===== src/rtl/mem_master_pkg.sv =====
// Shared definitions for the mem_master RAM initiator: state encoding,
// byte-lane constants and the lane selection helper.
package mem_master_pkg;

  typedef enum logic [2:0] {
    IDLE  = 3'd0,
    ISSUE = 3'd1,
    WAIT  = 3'd2,
    DONE  = 3'd3,
    ERR   = 3'd4
  } state_e;

  localparam int unsigned LANE_LO    = 0;
  localparam int unsigned LANE_HI    = 1;
  localparam int unsigned WORD_BYTES = 2;

  // Little-endian lane pick: lane 0 is the low byte of the 16-bit word.
  function automatic logic [7:0] lane_byte(input logic [15:0] data, input logic lane);
    return lane ? data[15:8] : data[7:0];
  endfunction

endpackage


===== src/rtl/mem_master_wait_timer.sv =====
// Per-byte WAIT watchdog: cleared when a byte is issued, counts WAIT cycles,
// and flags the last permitted cycle before the transaction is abandoned.
module mem_master_wait_timer #(
  parameter int unsigned timeout = 8
) (
  input  logic clk,
  input  logic reset,
  input  logic clear,
  input  logic enable,
  output logic expired
);

  localparam int unsigned CW = $clog2(timeout);

  logic [CW-1:0] count_q, count_d;

  always_comb begin
    count_d = count_q;
    if (clear) begin
      count_d = '0;
    end else if (enable && !expired) begin
      count_d = count_q + CW'(1);
    end
  end

  always_ff @(posedge clk or negedge reset) begin
    if (!reset) begin
      count_q <= '0;
    end else begin
      count_q <= count_d;
    end
  end

  assign expired = (count_q == CW'(timeout - 1));

endmodule


===== src/rtl/mem_master.sv =====
// CPU-side initiator for the RAM read/write/ready handshake: splits byte and
// 16-bit little-endian word requests into one-byte RAM transactions.
module mem_master
  import mem_master_pkg::*;
#(
  parameter int unsigned size_addr = 8,
  parameter int unsigned timeout   = 8
) (
  input  logic                 clk,
  input  logic                 reset,
  input  logic                 cpu_req,
  input  logic                 cpu_we,
  input  logic                 cpu_word,
  input  logic [size_addr-1:0] cpu_addr,
  input  logic [15:0]          cpu_wdata,
  output logic                 cpu_busy,
  output logic                 cpu_done,
  output logic                 cpu_err,
  output logic [15:0]          cpu_rdata,
  output logic                 mem_read,
  output logic                 mem_write,
  output logic [size_addr-1:0] mem_address,
  output logic [7:0]           mem_data_in,
  input  logic [7:0]           mem_data_out,
  input  logic                 mem_ready_r,
  input  logic                 mem_ready_w
);

  state_e               state_q, state_d;
  logic                 we_q, we_d;
  logic                 word_q, word_d;
  logic                 idx_q, idx_d;
  logic [size_addr-1:0] addr_q, addr_d;
  logic [15:0]          wdata_q, wdata_d;
  logic [15:0]          shadow_q, shadow_d;
  logic [15:0]          rdata_q, rdata_d;
  logic                 match;
  logic                 last_byte;
  logic                 expired;

  // Only the ready that belongs to the current direction completes a byte.
  assign match     = we_q ? mem_ready_w : mem_ready_r;
  assign last_byte = word_q ? (idx_q == 1'(WORD_BYTES - 1)) : 1'b1;

  mem_master_wait_timer #(.timeout(timeout)) u_wait_timer (
    .clk     (clk),
    .reset   (reset),
    .clear   (state_q == ISSUE),
    .enable  (state_q == WAIT),
    .expired (expired)
  );

  // NOTE: sequential state uses non-blocking assignments so every flop
  // samples the pre-edge value of every other flop.
  always_ff @(posedge clk or negedge reset) begin
    if (!reset) begin
      state_q <= IDLE;
    end else begin
      state_q <= state_d;
    end
  end

  // NOTE: every combinational output gets a default first, so no path
  // through the case can leave it unassigned and infer a latch.
  always_comb begin
    state_d = state_q;
    unique case (state_q)
      IDLE:    if (cpu_req) state_d = ISSUE;
      ISSUE:   state_d = WAIT;
      WAIT: begin
        if (match)        state_d = last_byte ? DONE : ISSUE;
        else if (expired) state_d = ERR;
      end
      DONE:    state_d = IDLE;
      ERR:     state_d = IDLE;
      default: state_d = IDLE;
    endcase
  end

  always_comb begin
    mem_read  = 1'b0;
    mem_write = 1'b0;
    cpu_done  = 1'b0;
    cpu_err   = 1'b0;
    cpu_busy  = (state_q != IDLE);
    case (state_q)
      ISSUE: begin
        mem_read  = !we_q;
        mem_write = we_q;
      end
      DONE:    cpu_done = 1'b1;
      ERR:     cpu_err  = 1'b1;
      default: ;
    endcase
  end

  always_comb begin
    we_d     = we_q;
    word_d   = word_q;
    addr_d   = addr_q;
    wdata_d  = wdata_q;
    idx_d    = idx_q;
    shadow_d = shadow_q;
    rdata_d  = rdata_q;
    if (state_q == IDLE && cpu_req) begin
      we_d    = cpu_we;
      word_d  = cpu_word;
      addr_d  = cpu_addr;
      wdata_d = cpu_wdata;
      idx_d   = 1'(LANE_LO);
    end
    if (state_q == WAIT && match) begin
      if (!we_q) begin
        if (idx_q == 1'(LANE_HI)) shadow_d[15:8] = mem_data_out;
        else                      shadow_d[7:0]  = mem_data_out;
        // Result becomes visible on entry to DONE; byte loads zero-extend.
        if (last_byte) rdata_d = word_q ? shadow_d : {8'h00, shadow_d[7:0]};
      end
      if (!last_byte) idx_d = idx_q + 1'b1;
    end
  end

  // NOTE: the shadow buffer is ordinary flops, not a RAM array, so it takes
  // the async reset along with the rest of the datapath.
  always_ff @(posedge clk or negedge reset) begin
    if (!reset) begin
      we_q     <= 1'b0;
      word_q   <= 1'b0;
      idx_q    <= 1'b0;
      addr_q   <= '0;
      wdata_q  <= '0;
      shadow_q <= '0;
      rdata_q  <= '0;
    end else begin
      we_q     <= we_d;
      word_q   <= word_d;
      idx_q    <= idx_d;
      addr_q   <= addr_d;
      wdata_q  <= wdata_d;
      shadow_q <= shadow_d;
      rdata_q  <= rdata_d;
    end
  end

  // Address arithmetic wraps naturally at the address width.
  assign mem_address = addr_q + size_addr'(idx_q);
  assign mem_data_in = lane_byte(wdata_q, idx_q);
  assign cpu_rdata   = rdata_q;

endmodule


===== config.mk =====
export PLATFORM = ihp-sg13g2
export DESIGN_NAME = mem_master
export DESIGN_NICKNAME = d
export VERILOG_FILES = /design/src/rtl/mem_master_pkg.sv /design/src/rtl/mem_master_wait_timer.sv /design/src/rtl/mem_master.sv
export SDC_FILE = /design/constraint.sdc
export NUM_CORES = 1
export LEC_CHECK = 0
export ABC_CLOCK_PERIOD_IN_PS = 1300
export BUFFER_PORTS_ARGS = -buffer_cell sg13g2_buf_1
export CAP_MARGIN = 25
export CORE_UTILIZATION = 52
export CTS_CLUSTER_DIAMETER = 50
export DETAILED_ROUTE_END_ITERATION = 12
export MAX_ROUTING_LAYER = Metal4
export PLACE_DENSITY = 0.81
export SETUP_SLACK_MARGIN = 0.5
export SYNTH_ARGS = -nofsm -noshare
export SYNTH_HDL_FRONTEND = slang
export SYNTH_SLANG_ARGS = --single-unit
export TNS_END_PERCENT = 30

===== constraint.sdc =====
create_clock -name clk -period 1.3 [get_ports clk]
set_input_delay 0.26 -clock clk [delete_from_list [all_inputs] [get_ports clk]]
set_output_delay 0.26 -clock clk [all_outputs]
set_load 0.01 [all_outputs]

Word-level counts from Yosys, hierarchy flattened --
Cells that the tools add are included.
Storage, ports and cells: output and inout port bits 37, input bits 39, bits in registers 65, logic and storage cells 51
Operators by class: reduce and logical (&&, ||, !) cells 11, bitwise logic cells 1, add/subtract/negate cells 3, multiplexer cells 20, equal/unequal tests 7
Operators with widths (number):
- two-way mux 8 bit | 3
- two-way mux 16 bit | 1
- two-way mux 3 bit | 5
- two-way mux 1 bit | 9
- case mux 3 bit (3 select lines) | 1
- adder 8 x 1 -> 8 bit | 1
- equality test 3 x 2 -> 1 bit, second input constant | 2
- equality test 3 bit, second input constant | 2
- AND reduction 2 bit | 2
- adder 3 x 1 -> 3 bit, second input constant | 1
- equality test 3 x 1 -> 1 bit, second input constant | 1
- logical AND 1 bit | 3
- logical NOT 3 bit | 1
- != test 3 bit, second input constant | 1
- AND reduction 3 bit | 1
- nonzero test 3 bit | 1
- logical NOT 1 bit | 2
- two-way mux 2 bit | 1
- != test 2 bit, second input constant | 1
- nonzero test 2 bit | 1
- adder 1 bit, second input constant | 1
- inverter 1 bit | 1

Depth between registers and ports, before layout --
Gate-level depths: netlist of the first run.
depth after elaboration 5, gate-level depth with buffers 7

Modules after synthesis --
Synthesis of the first run repeated with hierarchy kept, for this count alone.
Second synthesis, totals: cell total of the unflattened synthesis 219, area, all modules 4855.3 sq um
Modules (own cells, without submodules):
- mem_master | area an instance 4590.4 sq um, sequential area each 2645.4 sq um, cells each 204, instances 1
- mem_master_wait_timer | area an instance 264.9 sq um, sequential area each 147.0 sq um, cells each 15, instances 1

Worst setup path after synthesis of the first run --
Ideal clock, no wire load.
path type register -> output, from reg idx_q, to out mem_data_in[0], slack 186 ps, arrival time 854 ps, stages on the path, launching flop included 4, path through dfrbpq_1 > buf_1 > buf_1 > mux2_1
On the way: cells in the longest elaborated chain, start to end 1
RTL lines:
- start: declaration | RTL line mem_master.sv:32 | logic idx_q, idx_d;
- start signal: assignment | RTL line mem_master.sv:137 | idx_q <= idx_d;
- two-way mux 8 bit | RTL line mem_master_pkg.sv:19 | return lane ? data[15:8] : data[7:0];
- end: declaration | RTL line mem_master.sv:23 | output logic [7:0] mem_data_in,
Every way passes these cells.

Final worst setup path of the first run --
from reg addr_q[0], to out mem_address[6]
On the way: cells in the longest elaborated chain, start to end 1
RTL lines:
- start: declaration | RTL line mem_master.sv:33 | logic [size_addr-1:0] addr_q, addr_d;
- start signal: assignment | RTL line mem_master.sv:138 | addr_q <= addr_d;
- adder 8 x 1 -> 8 bit | RTL line mem_master.sv:146 | assign mem_address = addr_q + size_addr'(idx_q);
- end: declaration | RTL line mem_master.sv:22 | output logic [size_addr-1:0] mem_address,
Every way passes these cells.

==> impl_metrics.ini, run 1 <==
[outcome]
outcome = finished with violations
failed_checks = max-fanout violations, negative setup slack

[place]
place_ws_ns = 0.0806
gp_congestion = 0.652
dp.cells = 305
port_buffers = 75
dp_hpwl_mm = 6.67

[critical_path]
worstPathCellList = and4_1, nand4_1, buf_1, buf_1, xnor2_1, buf_2
critPathMaxFanout = 2
cp_slowest_cell = dfrbpq_2
crit_top_cell = buf_1
crit_type = flip-flop to primary output
cp-end-kind = primary output
cp.depth = 6
slowest_delay_ns = 0.19
required_ns = 1.04
ff2ff_path_depth = 6
cp_num_buf_inv = 3
worstSetupStartpointType = flip-flop
critPathArrivalTime_ns = 1.21
cpLargestDelayFamily = simple AND/OR/NAND/NOR gates

[min_path]
hp-class = primary input to flip-flop
hold-path-cell-count = 2

[detailed_routing]
firstDrtPassIters = 4
wl_metal4_um = 205
routedWlPerCell_um = 28.8
drt_wl_total_mm = 10.6
num_vias = 2183
highest_layer = Metal4
metal2Wirelength_mm = 6.13
viasPerCell = 5.96
drc = 0
drt_iter0_drc = 177
final_antenna_net_count = 0
wl_metal3_mm = 4.22

[cells_and_area]
finalNetCount = 392
drive_gt1_frac = 0.344
final_cell_mix = 67 x buf_1, 59 x mux2_1, 45 x buf_8
antennaDiodeCount = 0
area_delta_synth_final_pct = 43.6
stdcell_count = 366
utilization = 0.766
final_common_cell = buf_1
fillers = 319

[synth]
yosys-top-cells-area = dfrbpq_1 58%, mux2_1 23%, nand2_1 4.1%, nand3_1 2.4%, nand4_1 2.0%
ys_seq_area_frac = 0.577
synth_area_leader_cell = dfrbpq_1
syn_area_mm2 = 0.00484
yosysWarnings = 1
synth_top_area_share = 0.577
ys.flop_type = dfrbpq_1
synthCells = 219
ys_seq_elements = 57
yosysUniqueCellTypes = 24
syn_area_per_cell_um2 = 22.1
synth_nets = 258

[timing]
slew_viol_final = 0
drv_fanout = 1
relSlewSlack = 0.905
setup_viol = 5
post-route-min-period_ns = 1.47
setup_tns_ns = -0.425
worstMarginPinSlew_ns = 0.238
max_clock_freq_mhz = 682
fin_crit_sh = 1.13
hold_viol_final = 0
rsz0062_at_grt = yes
fin_skew_ns = 0.00438
setup_ws_ns = -0.166

[clock_network]
clk_pin_slew_ns = 0.03
cts_tree = built
cts_buffer_depth = 2
cts-root-buf = buf_4
htree_levels = 4
postCtsHoldBufs = 0
clock-sinks = 57
insertion_delay_ns = 0.33
numCtsBuffers = 17

[floorplan]
rows = 25
start_util = 0.533
io_pins = 76
dieArea_mm2 = 0.0173
core-area_mm2 = 0.00907
fp.dieH_um = 131
fp.dieW_um = 131
tap_cells = 0

[global_routing]
track_usage = 0.110
grt_overflow = 0
grt_pass1_wl_mm = 15.0
grt_max_degree = 17
grt_pass1_vias = 2223
antenna_found_initial = 0

[power]
power_density_mw_per_mm2 = 1200
ir_worst_vdd_v = 0.00962
p_leak_nw = 208
power_mw = 8.36

[flow_run]
drv_cap = 0
[synth_stat cells, types with 3 or more instances]
master	count
inv_1	3
a21oi_1	3
o21ai_1	3
nand3_1	13
buf_2	4
and3_1	3
mux2_1	60
nand4_1	9
dfrbpq_1	57
buf_1	5
nor3_1	4
xnor2_1	5
nand2_1	27
nor2_1	7
xor2_1	3
[layout make-up]
cell class | count | area [um2] | share of cell area
Clock buffer | 25 | 450 | 0.0648
Clock inverter | 7 | 38.1 | 0.00548
Inverter | 3 | 16.3 | 0.00235
Multi-Input combinational cell | 149 | 2010 | 0.290
Sequential cell | 57 | 2830 | 0.407
Timing Repair Buffer | 125 | 1600 | 0.230
[kinds of logic after synthesis]
family / share of synthesized area
mux: 0.225
compound gates: 0.0113
buf+inv: 0.0214
xor+xnor: 0.0240
simple gates: 0.141
flops: 0.577
[registers in the layout, indices dropped and copies added (netlist names)]
signal,count
cpu_rdata,16
wdata_q,16
shadow_q,8
we_q,1
state_q,3
idx_q,1
word_q,1
addr_q,8
u_wait_timer.count_q,3
[metrics by stage]
step	hold slack, ns	instance area (um2)
2_1_floorplan	0.298	4950
6_report	0.118	6950
3_3_place_gp	0.306	5480
5_1_grt	0.0955	6950
3_5_place_dp	0.308	5480
4_1_cts	0.110	6530
[layer usage]
layer / up-vias / GRT usage
Metal5: - / -
Metal4: 0 / 0
Metal3: 35 / 0.111
Metal2: 1043 / 0.219
Metal1: 1105 / -
[power breakdown]
| part | total, mW | switching, mW | internal, mW |
|---|---|---|---|
| Combinational | 2.95 | 1.13 | 1.82 |
| Clock | 1.56 | 0.547 | 1.01 |
| Sequential | 3.85 | 0.372 | 3.48 |
[path summary, 6_finish.rpt]
kind	from	slack (ns)	end
setup / recovery	addr_q[0]$_DFFE_PN0P_	-0.17	mem_address[6]
hold / removal	cpu_wdata[6]	0.12	wdata_q[6]$_DFFE_PN0P_
setup reg to reg	state_q[1]$_DFFE_PN0P_	0.18	cpu_rdata[1]$_DFFE_PN0P_
hold reg to reg	cpu_rdata[5]$_DFFE_PN0P_	0.32	cpu_rdata[5]$_DFFE_PN0P_
max in group asynchronous	reset	0.68	wdata_q[5]$_DFFE_PN0P_
min in group asynchronous	reset	0.27	shadow_q[7]$_DFFE_PN0P_
[timing repair]
| action | 4_1_cts | 5_1_grt |
|---|---|---|
| pin swaps | 27 | 17 |
| endpoints found under the setup margin | 91 | 93 |
| setup buffers | 15 | 14 |
| gates resized for setup | 84 | 49 |
[worst register-to-register path: cells and delay by family, from the launching register on]
family                 cells  stage delay (ns)
buffers and inverters      2             0.19
muxes                      1             0.16
and+or+nand+nor            3             0.44
DFF                        1             0.20
No activity file was read; power rests on OpenSTA's default activity.
==> run 2, diff against run 1 <==
--- a/config.mk
+++ b/config.mk
@@ -8,12 +8,15 @@
 export ABC_CLOCK_PERIOD_IN_PS = 1300
 export BUFFER_PORTS_ARGS = -buffer_cell sg13g2_buf_1
 export CAP_MARGIN = 25
-export CORE_UTILIZATION = 52
+export CELL_PAD_IN_SITES_DETAIL_PLACEMENT = 1
+export CELL_PAD_IN_SITES_GLOBAL_PLACEMENT = 2
+export CORE_UTILIZATION = 36
 export CTS_CLUSTER_DIAMETER = 50
 export DETAILED_ROUTE_END_ITERATION = 12
 export MAX_ROUTING_LAYER = Metal4
-export PLACE_DENSITY = 0.81
+export PLACE_DENSITY_LB_ADDON = 0.1
 export SETUP_SLACK_MARGIN = 0.5
+export SKIP_LAST_GASP = 1
 export SYNTH_ARGS = -nofsm -noshare
 export SYNTH_HDL_FRONTEND = slang
 export SYNTH_SLANG_ARGS = --single-unit
==> impl_metrics.ini, run 2 (same netlist as run 1, synthesis figures left out) <==
[detailed_routing]
num_vias = 2082
drc = 0
viasPerCell = 5.67
routedWlPerCell_um = 27.5
drt_iter0_drc = 81
drt_wl_total_mm = 10.1
final_antenna_net_count = 0
firstDrtPassIters = 4

[global_routing]
grt_pass1_vias = 2406
antenna_found_initial = 0
grt_overflow = 0
track_usage = 0.0882
grt_max_degree = 17
grt_pass1_wl_mm = 16.0

[place]
placed_area_mm2 = 0.00552
port_buffers = 75
dp_hpwl_mm = 7.26
gp_congestion = 0.674
dp.cells = 308

[critical_path]
reg2reg_from = state_q[1]$_DFFE_PN0P_
critPathArrivalTime_ns = 1.16
crit_type = flip-flop to primary output
worstReg2RegEnd = wdata_q[10]$_DFFE_PN0P_
cp-end-kind = primary output
critPathMaxFanout = 3
worstPathCellList = and4_1, buf_1, buf_2, buf_1, nand2_2, xnor2_1, buf_2
ff2ff_path_depth = 6
required_ns = 1.04
cp_slowest_cell = dfrbpq_2
worst-r2r-setup-slack_ns = 0.20
slowest_delay_ns = 0.19
worstSetupStartpointType = flip-flop

[timing]
slew_viol_final = 0
hold_viol_final = 0
rsz0062_at_grt = yes
max_clock_freq_mhz = 702
hold_ws_ns = 0.119
drv_fanout = 1
post-route-min-period_ns = 1.42
worstMarginPinSlew_ns = 0.234
relSlewSlack = 0.907
fin_crit_sh = 1.10
setup_viol = 10
setup_ws_ns = -0.125
fin_skew_ns = 0.00445

[cells_and_area]
antennaDiodeCount = 0
finalNetCount = 396
fillers = 861
multi_input_area_mm2 = 0.00197
fin_area_mm2 = 0.00640
seq_area_mm2 = 0.00281
final_common_cell = buf_1
stdcell_count = 367
drive_gt1_frac = 0.185
area_delta_synth_final_pct = 32.3
final_cell_mix = 105 x buf_1, 60 x mux2_1, 49 x dfrbpq_1

[clock_network]
postCtsHoldBufs = 0
insertion_delay_ns = 0.33
cts_buffer_depth = 2
clk_pin_slew_ns = 0.03
htree_levels = 4
clock-sinks = 57
cts-root-buf = buf_4
cts_tree = built
numCtsBuffers = 17

[floorplan]
fp.dieW_um = 151
fp.dieH_um = 151
core-area_mm2 = 0.0131
dieArea_mm2 = 0.0228
tap_cells = 0
start_util = 0.370
io_pins = 76
rows = 30

[power]
p_leak_nw = 429
power_density_mw_per_mm2 = 1190
power_mw = 7.61
ir_worst_vdd_v = 0.0118

[flow_run]
drv_cap = 0

[outcome]
failed_checks = max-fanout violations, negative setup slack
outcome = finished with violations

[min_path]
hold-path-cell-count = 2
hold_end = wdata_q[0]$_DFFE_PN0P_
min-delay-start = cpu_wdata[0]
hp-class = primary input to flip-flop
==> run 2: cell type report <==
type,count,area share
timing repair buffer,129,0.177
inverter,3,0.00283
clock buffer,22,0.0669
multi-input combinational,149,0.308
clock inverter,7,0.00595
sequential,57,0.438
==> run 2: metal layers <==
| metal | GRT usage | wire (um) |
|---|---|---|
| Metal5 | - | 0 |
| Metal4 | 0 | 58 |
| Metal3 | 0.105 | 4620 |
| Metal2 | 0.154 | 5410 |
==> run 2: report_power, final <==
group	internal, mW	switching [mW]
Clock	0.984	0.543
Sequential	3.45	0.325
Combinational	1.32	0.987
Total	5.76	1.85
==> run 2: worst max path at each step <==
stage / startpoint / endpoint
floorplan: idx_q$_DFF_PN0_ / mem_address[7]
global placement: mem_ready_r / shadow_q[5]$_DFFE_PN0P_
detailed placement: mem_ready_r / shadow_q[5]$_DFFE_PN0P_
CTS: addr_q[2]$_DFFE_PN0P_ / mem_address[7]
global route: addr_q[2]$_DFFE_PN0P_ / mem_address[7]
finish: addr_q[2]$_DFFE_PN0P_ / mem_address[4]
==> run 2: critical path: cells and delay by family (launching register included) <==
kind                   cells  cell delay [ns]
AND/OR/NAND/NOR            2             0.22
flip-flops                 1             0.19
buffers and inverters      4             0.33
XOR/XNOR                   1             0.10
==> run 2: stage by stage <==
step / utilization / setup WS [ns] / TNS, ns
2_1_floorplan: - / 0.268 / 0
3_5_place_dp: 0.422 / 0.0945 / 0
6_report: 0.490 / -0.125 / -0.581
3_3_place_gp: 0.422 / 0.120 / 0
5_1_grt: 0.490 / -0.200 / -1.61
4_1_cts: 0.479 / -0.107 / -0.544
==> run 2: what timing repair did <==
item                       in CTS  in global routing
setup endpoints to repair      92                 93
pin swaps                       7                  3
setup buffers                  17                 13
cloned                          0                  0
gates resized for setup        33                 10
==> run 3, diff against run 2 <==
--- a/config.mk
+++ b/config.mk
@@ -15,6 +15,7 @@
 export DETAILED_ROUTE_END_ITERATION = 12
 export MAX_ROUTING_LAYER = Metal4
 export PLACE_DENSITY_LB_ADDON = 0.1
+export REMOVE_ABC_BUFFERS = 1
 export SETUP_SLACK_MARGIN = 0.5
 export SKIP_LAST_GASP = 1
 export SYNTH_ARGS = -nofsm -noshare
==> impl_metrics.ini, run 3 (same netlist as run 1, synthesis figures left out) <==
[cells_and_area]
final_common_cell = buf_1
final_cell_mix = 80 x buf_1, 60 x mux2_1, 51 x dfrbpq_1
seq_area_mm2 = 0.00280
area_delta_synth_final_pct = 38.7
utilization = 0.513
drive_gt1_frac = 0.263
fillers = 843
multi_input_area_mm2 = 0.00200
antennaDiodeCount = 0
finalNetCount = 399

[critical_path]
ff2ff_path_depth = 11
cp_slowest_cell = dfrbpq_2
worstPathCellList = buf_2, buf_8, buf_16, buf_16, buf_16, buf_16, mux2_1, buf_2
critPathArrivalTime_ns = 1.16
cpLargestDelayFamily = buffers and inverters
worst-r2r-setup-slack_ns = 0.18
worstSetupStartpointType = flip-flop
required_ns = 1.04
slowest_delay_ns = 0.18
cp-end-kind = primary output
cp_num_buf_inv = 7
crit_top_cell = buf_16
critPathMaxFanout = 5
worstReg2RegEnd = state_q[1]$_DFFE_PN0P_
reg2reg_from = idx_q$_DFF_PN0_
crit_type = flip-flop to primary output

[clock_network]
cts_tree = built
htree_levels = 4
insertion_delay_ns = 0.33
cts-root-buf = buf_4
clock-sinks = 57
postCtsHoldBufs = 0
clk_pin_slew_ns = 0.03
numCtsBuffers = 17
cts_buffer_depth = 2

[global_routing]
track_usage = 0.0865
grt_overflow = 0
antenna_found_initial = 0
grt_pass1_wl_mm = 15.5
grt_max_degree = 17
grt_pass1_vias = 2307

[min_path]
hold-path-cell-count = 2
min-delay-start = cpu_wdata[3]
hp-class = primary input to flip-flop
hold_end = wdata_q[3]$_DFFE_PN0P_

[floorplan]
fp.dieW_um = 151
io_pins = 76
core-area_mm2 = 0.0131
start_util = 0.370
fp.dieH_um = 151
dieArea_mm2 = 0.0228
rows = 30
tap_cells = 0

[timing]
fin_skew_ns = 0.00530
setup_tns_ns = -1.17
hold_viol_final = 0
rsz0062_at_grt = yes
drv_fanout = 1
max_clock_freq_mhz = 705
setup_ws_ns = -0.119
relSlewSlack = 0.910
worstMarginPinSlew_ns = 0.225
slew_viol_final = 0
post-route-min-period_ns = 1.42
fin_crit_sh = 1.09
setup_viol = 15

[detailed_routing]
viasPerCell = 5.60
drt_iter0_drc = 66
final_antenna_net_count = 0
drt_wl_total_mm = 10.0
routedWlPerCell_um = 27.5
firstDrtPassIters = 3
drc = 0
num_vias = 2045

[place]
dp_hpwl_mm = 7.50
port_buffers = 75
gp_congestion = 0.685
place_ws_ns = 0.140

[power]
power_density_mw_per_mm2 = 1180
ir_worst_vdd_v = 0.0105
p_leak_nw = 418

[outcome]
outcome = finished with violations
failed_checks = max-fanout violations, negative setup slack

[flow_run]
drv_cap = 0
[run 3: worst max-delay path by stage]
stage                           startpoint                endpoint  slack, ns  cells after the start
finish                     idx_q$_DFF_PN0_          mem_data_in[4]      -0.12                      8
global route               idx_q$_DFF_PN0_          mem_address[5]      -0.21                      6
CTS                        idx_q$_DFF_PN0_          mem_address[7]      -0.14                      5
detailed placement   addr_q[2]$_DFFE_PN0P_          mem_address[7]       0.14                      5
global placement    state_q[1]$_DFFE_PN0P_  wdata_q[6]$_DFFE_PN0P_       0.15                      5
floorplan           state_q[1]$_DFFE_PN0P_   addr_q[0]$_DFFE_PN0P_      -0.34                      3
[run 3: power by group]
part	internal [mW]	switching [mW]
sequential	3.45	0.326
combinational	1.64	1.05
clock	0.941	0.527
[run 3: cell type report]
| cell class | count | area share |
|---|---|---|
| repair buffers | 132 | 0.217 |
| flip-flops and latches | 57 | 0.418 |
| inverters | 3 | 0.00270 |
| multi-input cells | 149 | 0.298 |
| clock buffers | 17 | 0.0584 |
| clock inverters | 7 | 0.00568 |
[run 3: routing by layer]
metal	wire, um	part of all wire	track usage
Metal5	0	0	-
Metal4	35	0.0035	0
Metal2	5650	0.56	0.157
Metal3	4340	0.43	0.0990
[run 3: stage by stage]
| stage | total power [mW] | hold slack [ns] | cells | area, um2 |
|---|---|---|---|---|
| finish | 7.93 | 0.115 | 365 | 6710 |
| global route | 8.37 | 0.0892 | 365 | 6710 |
| CTS | 7.63 | 0.102 | 355 | 6330 |
| detailed placement | 5.77 | 0.308 | 314 | 5560 |
| global placement | 5.74 | 0.307 | 314 | 5560 |
| floorplan | 5.03 | 0.298 | 209 | 4750 |
[run 3: worst register-to-register path, stage delays in order (launching register included)]
cell,delay [ns]
dfrbpq_2,0.18
buf_2,0.08
buf_8,0.07
buf_16,0.07
buf_16,0.07
buf_16,0.07
buf_16,0.07
nor2b_2,0.09
buf_1,0.12
nand2_1,0.06
o21ai_1,0.05
o21ai_1,0.07
[run 3: repair_timing]
action	in CTS	in global routing
resized for setup	55	32
setup buffers	17	10
setup endpoints to repair	94	94
hold endpoints to repair	0	0
pin swaps	10	13
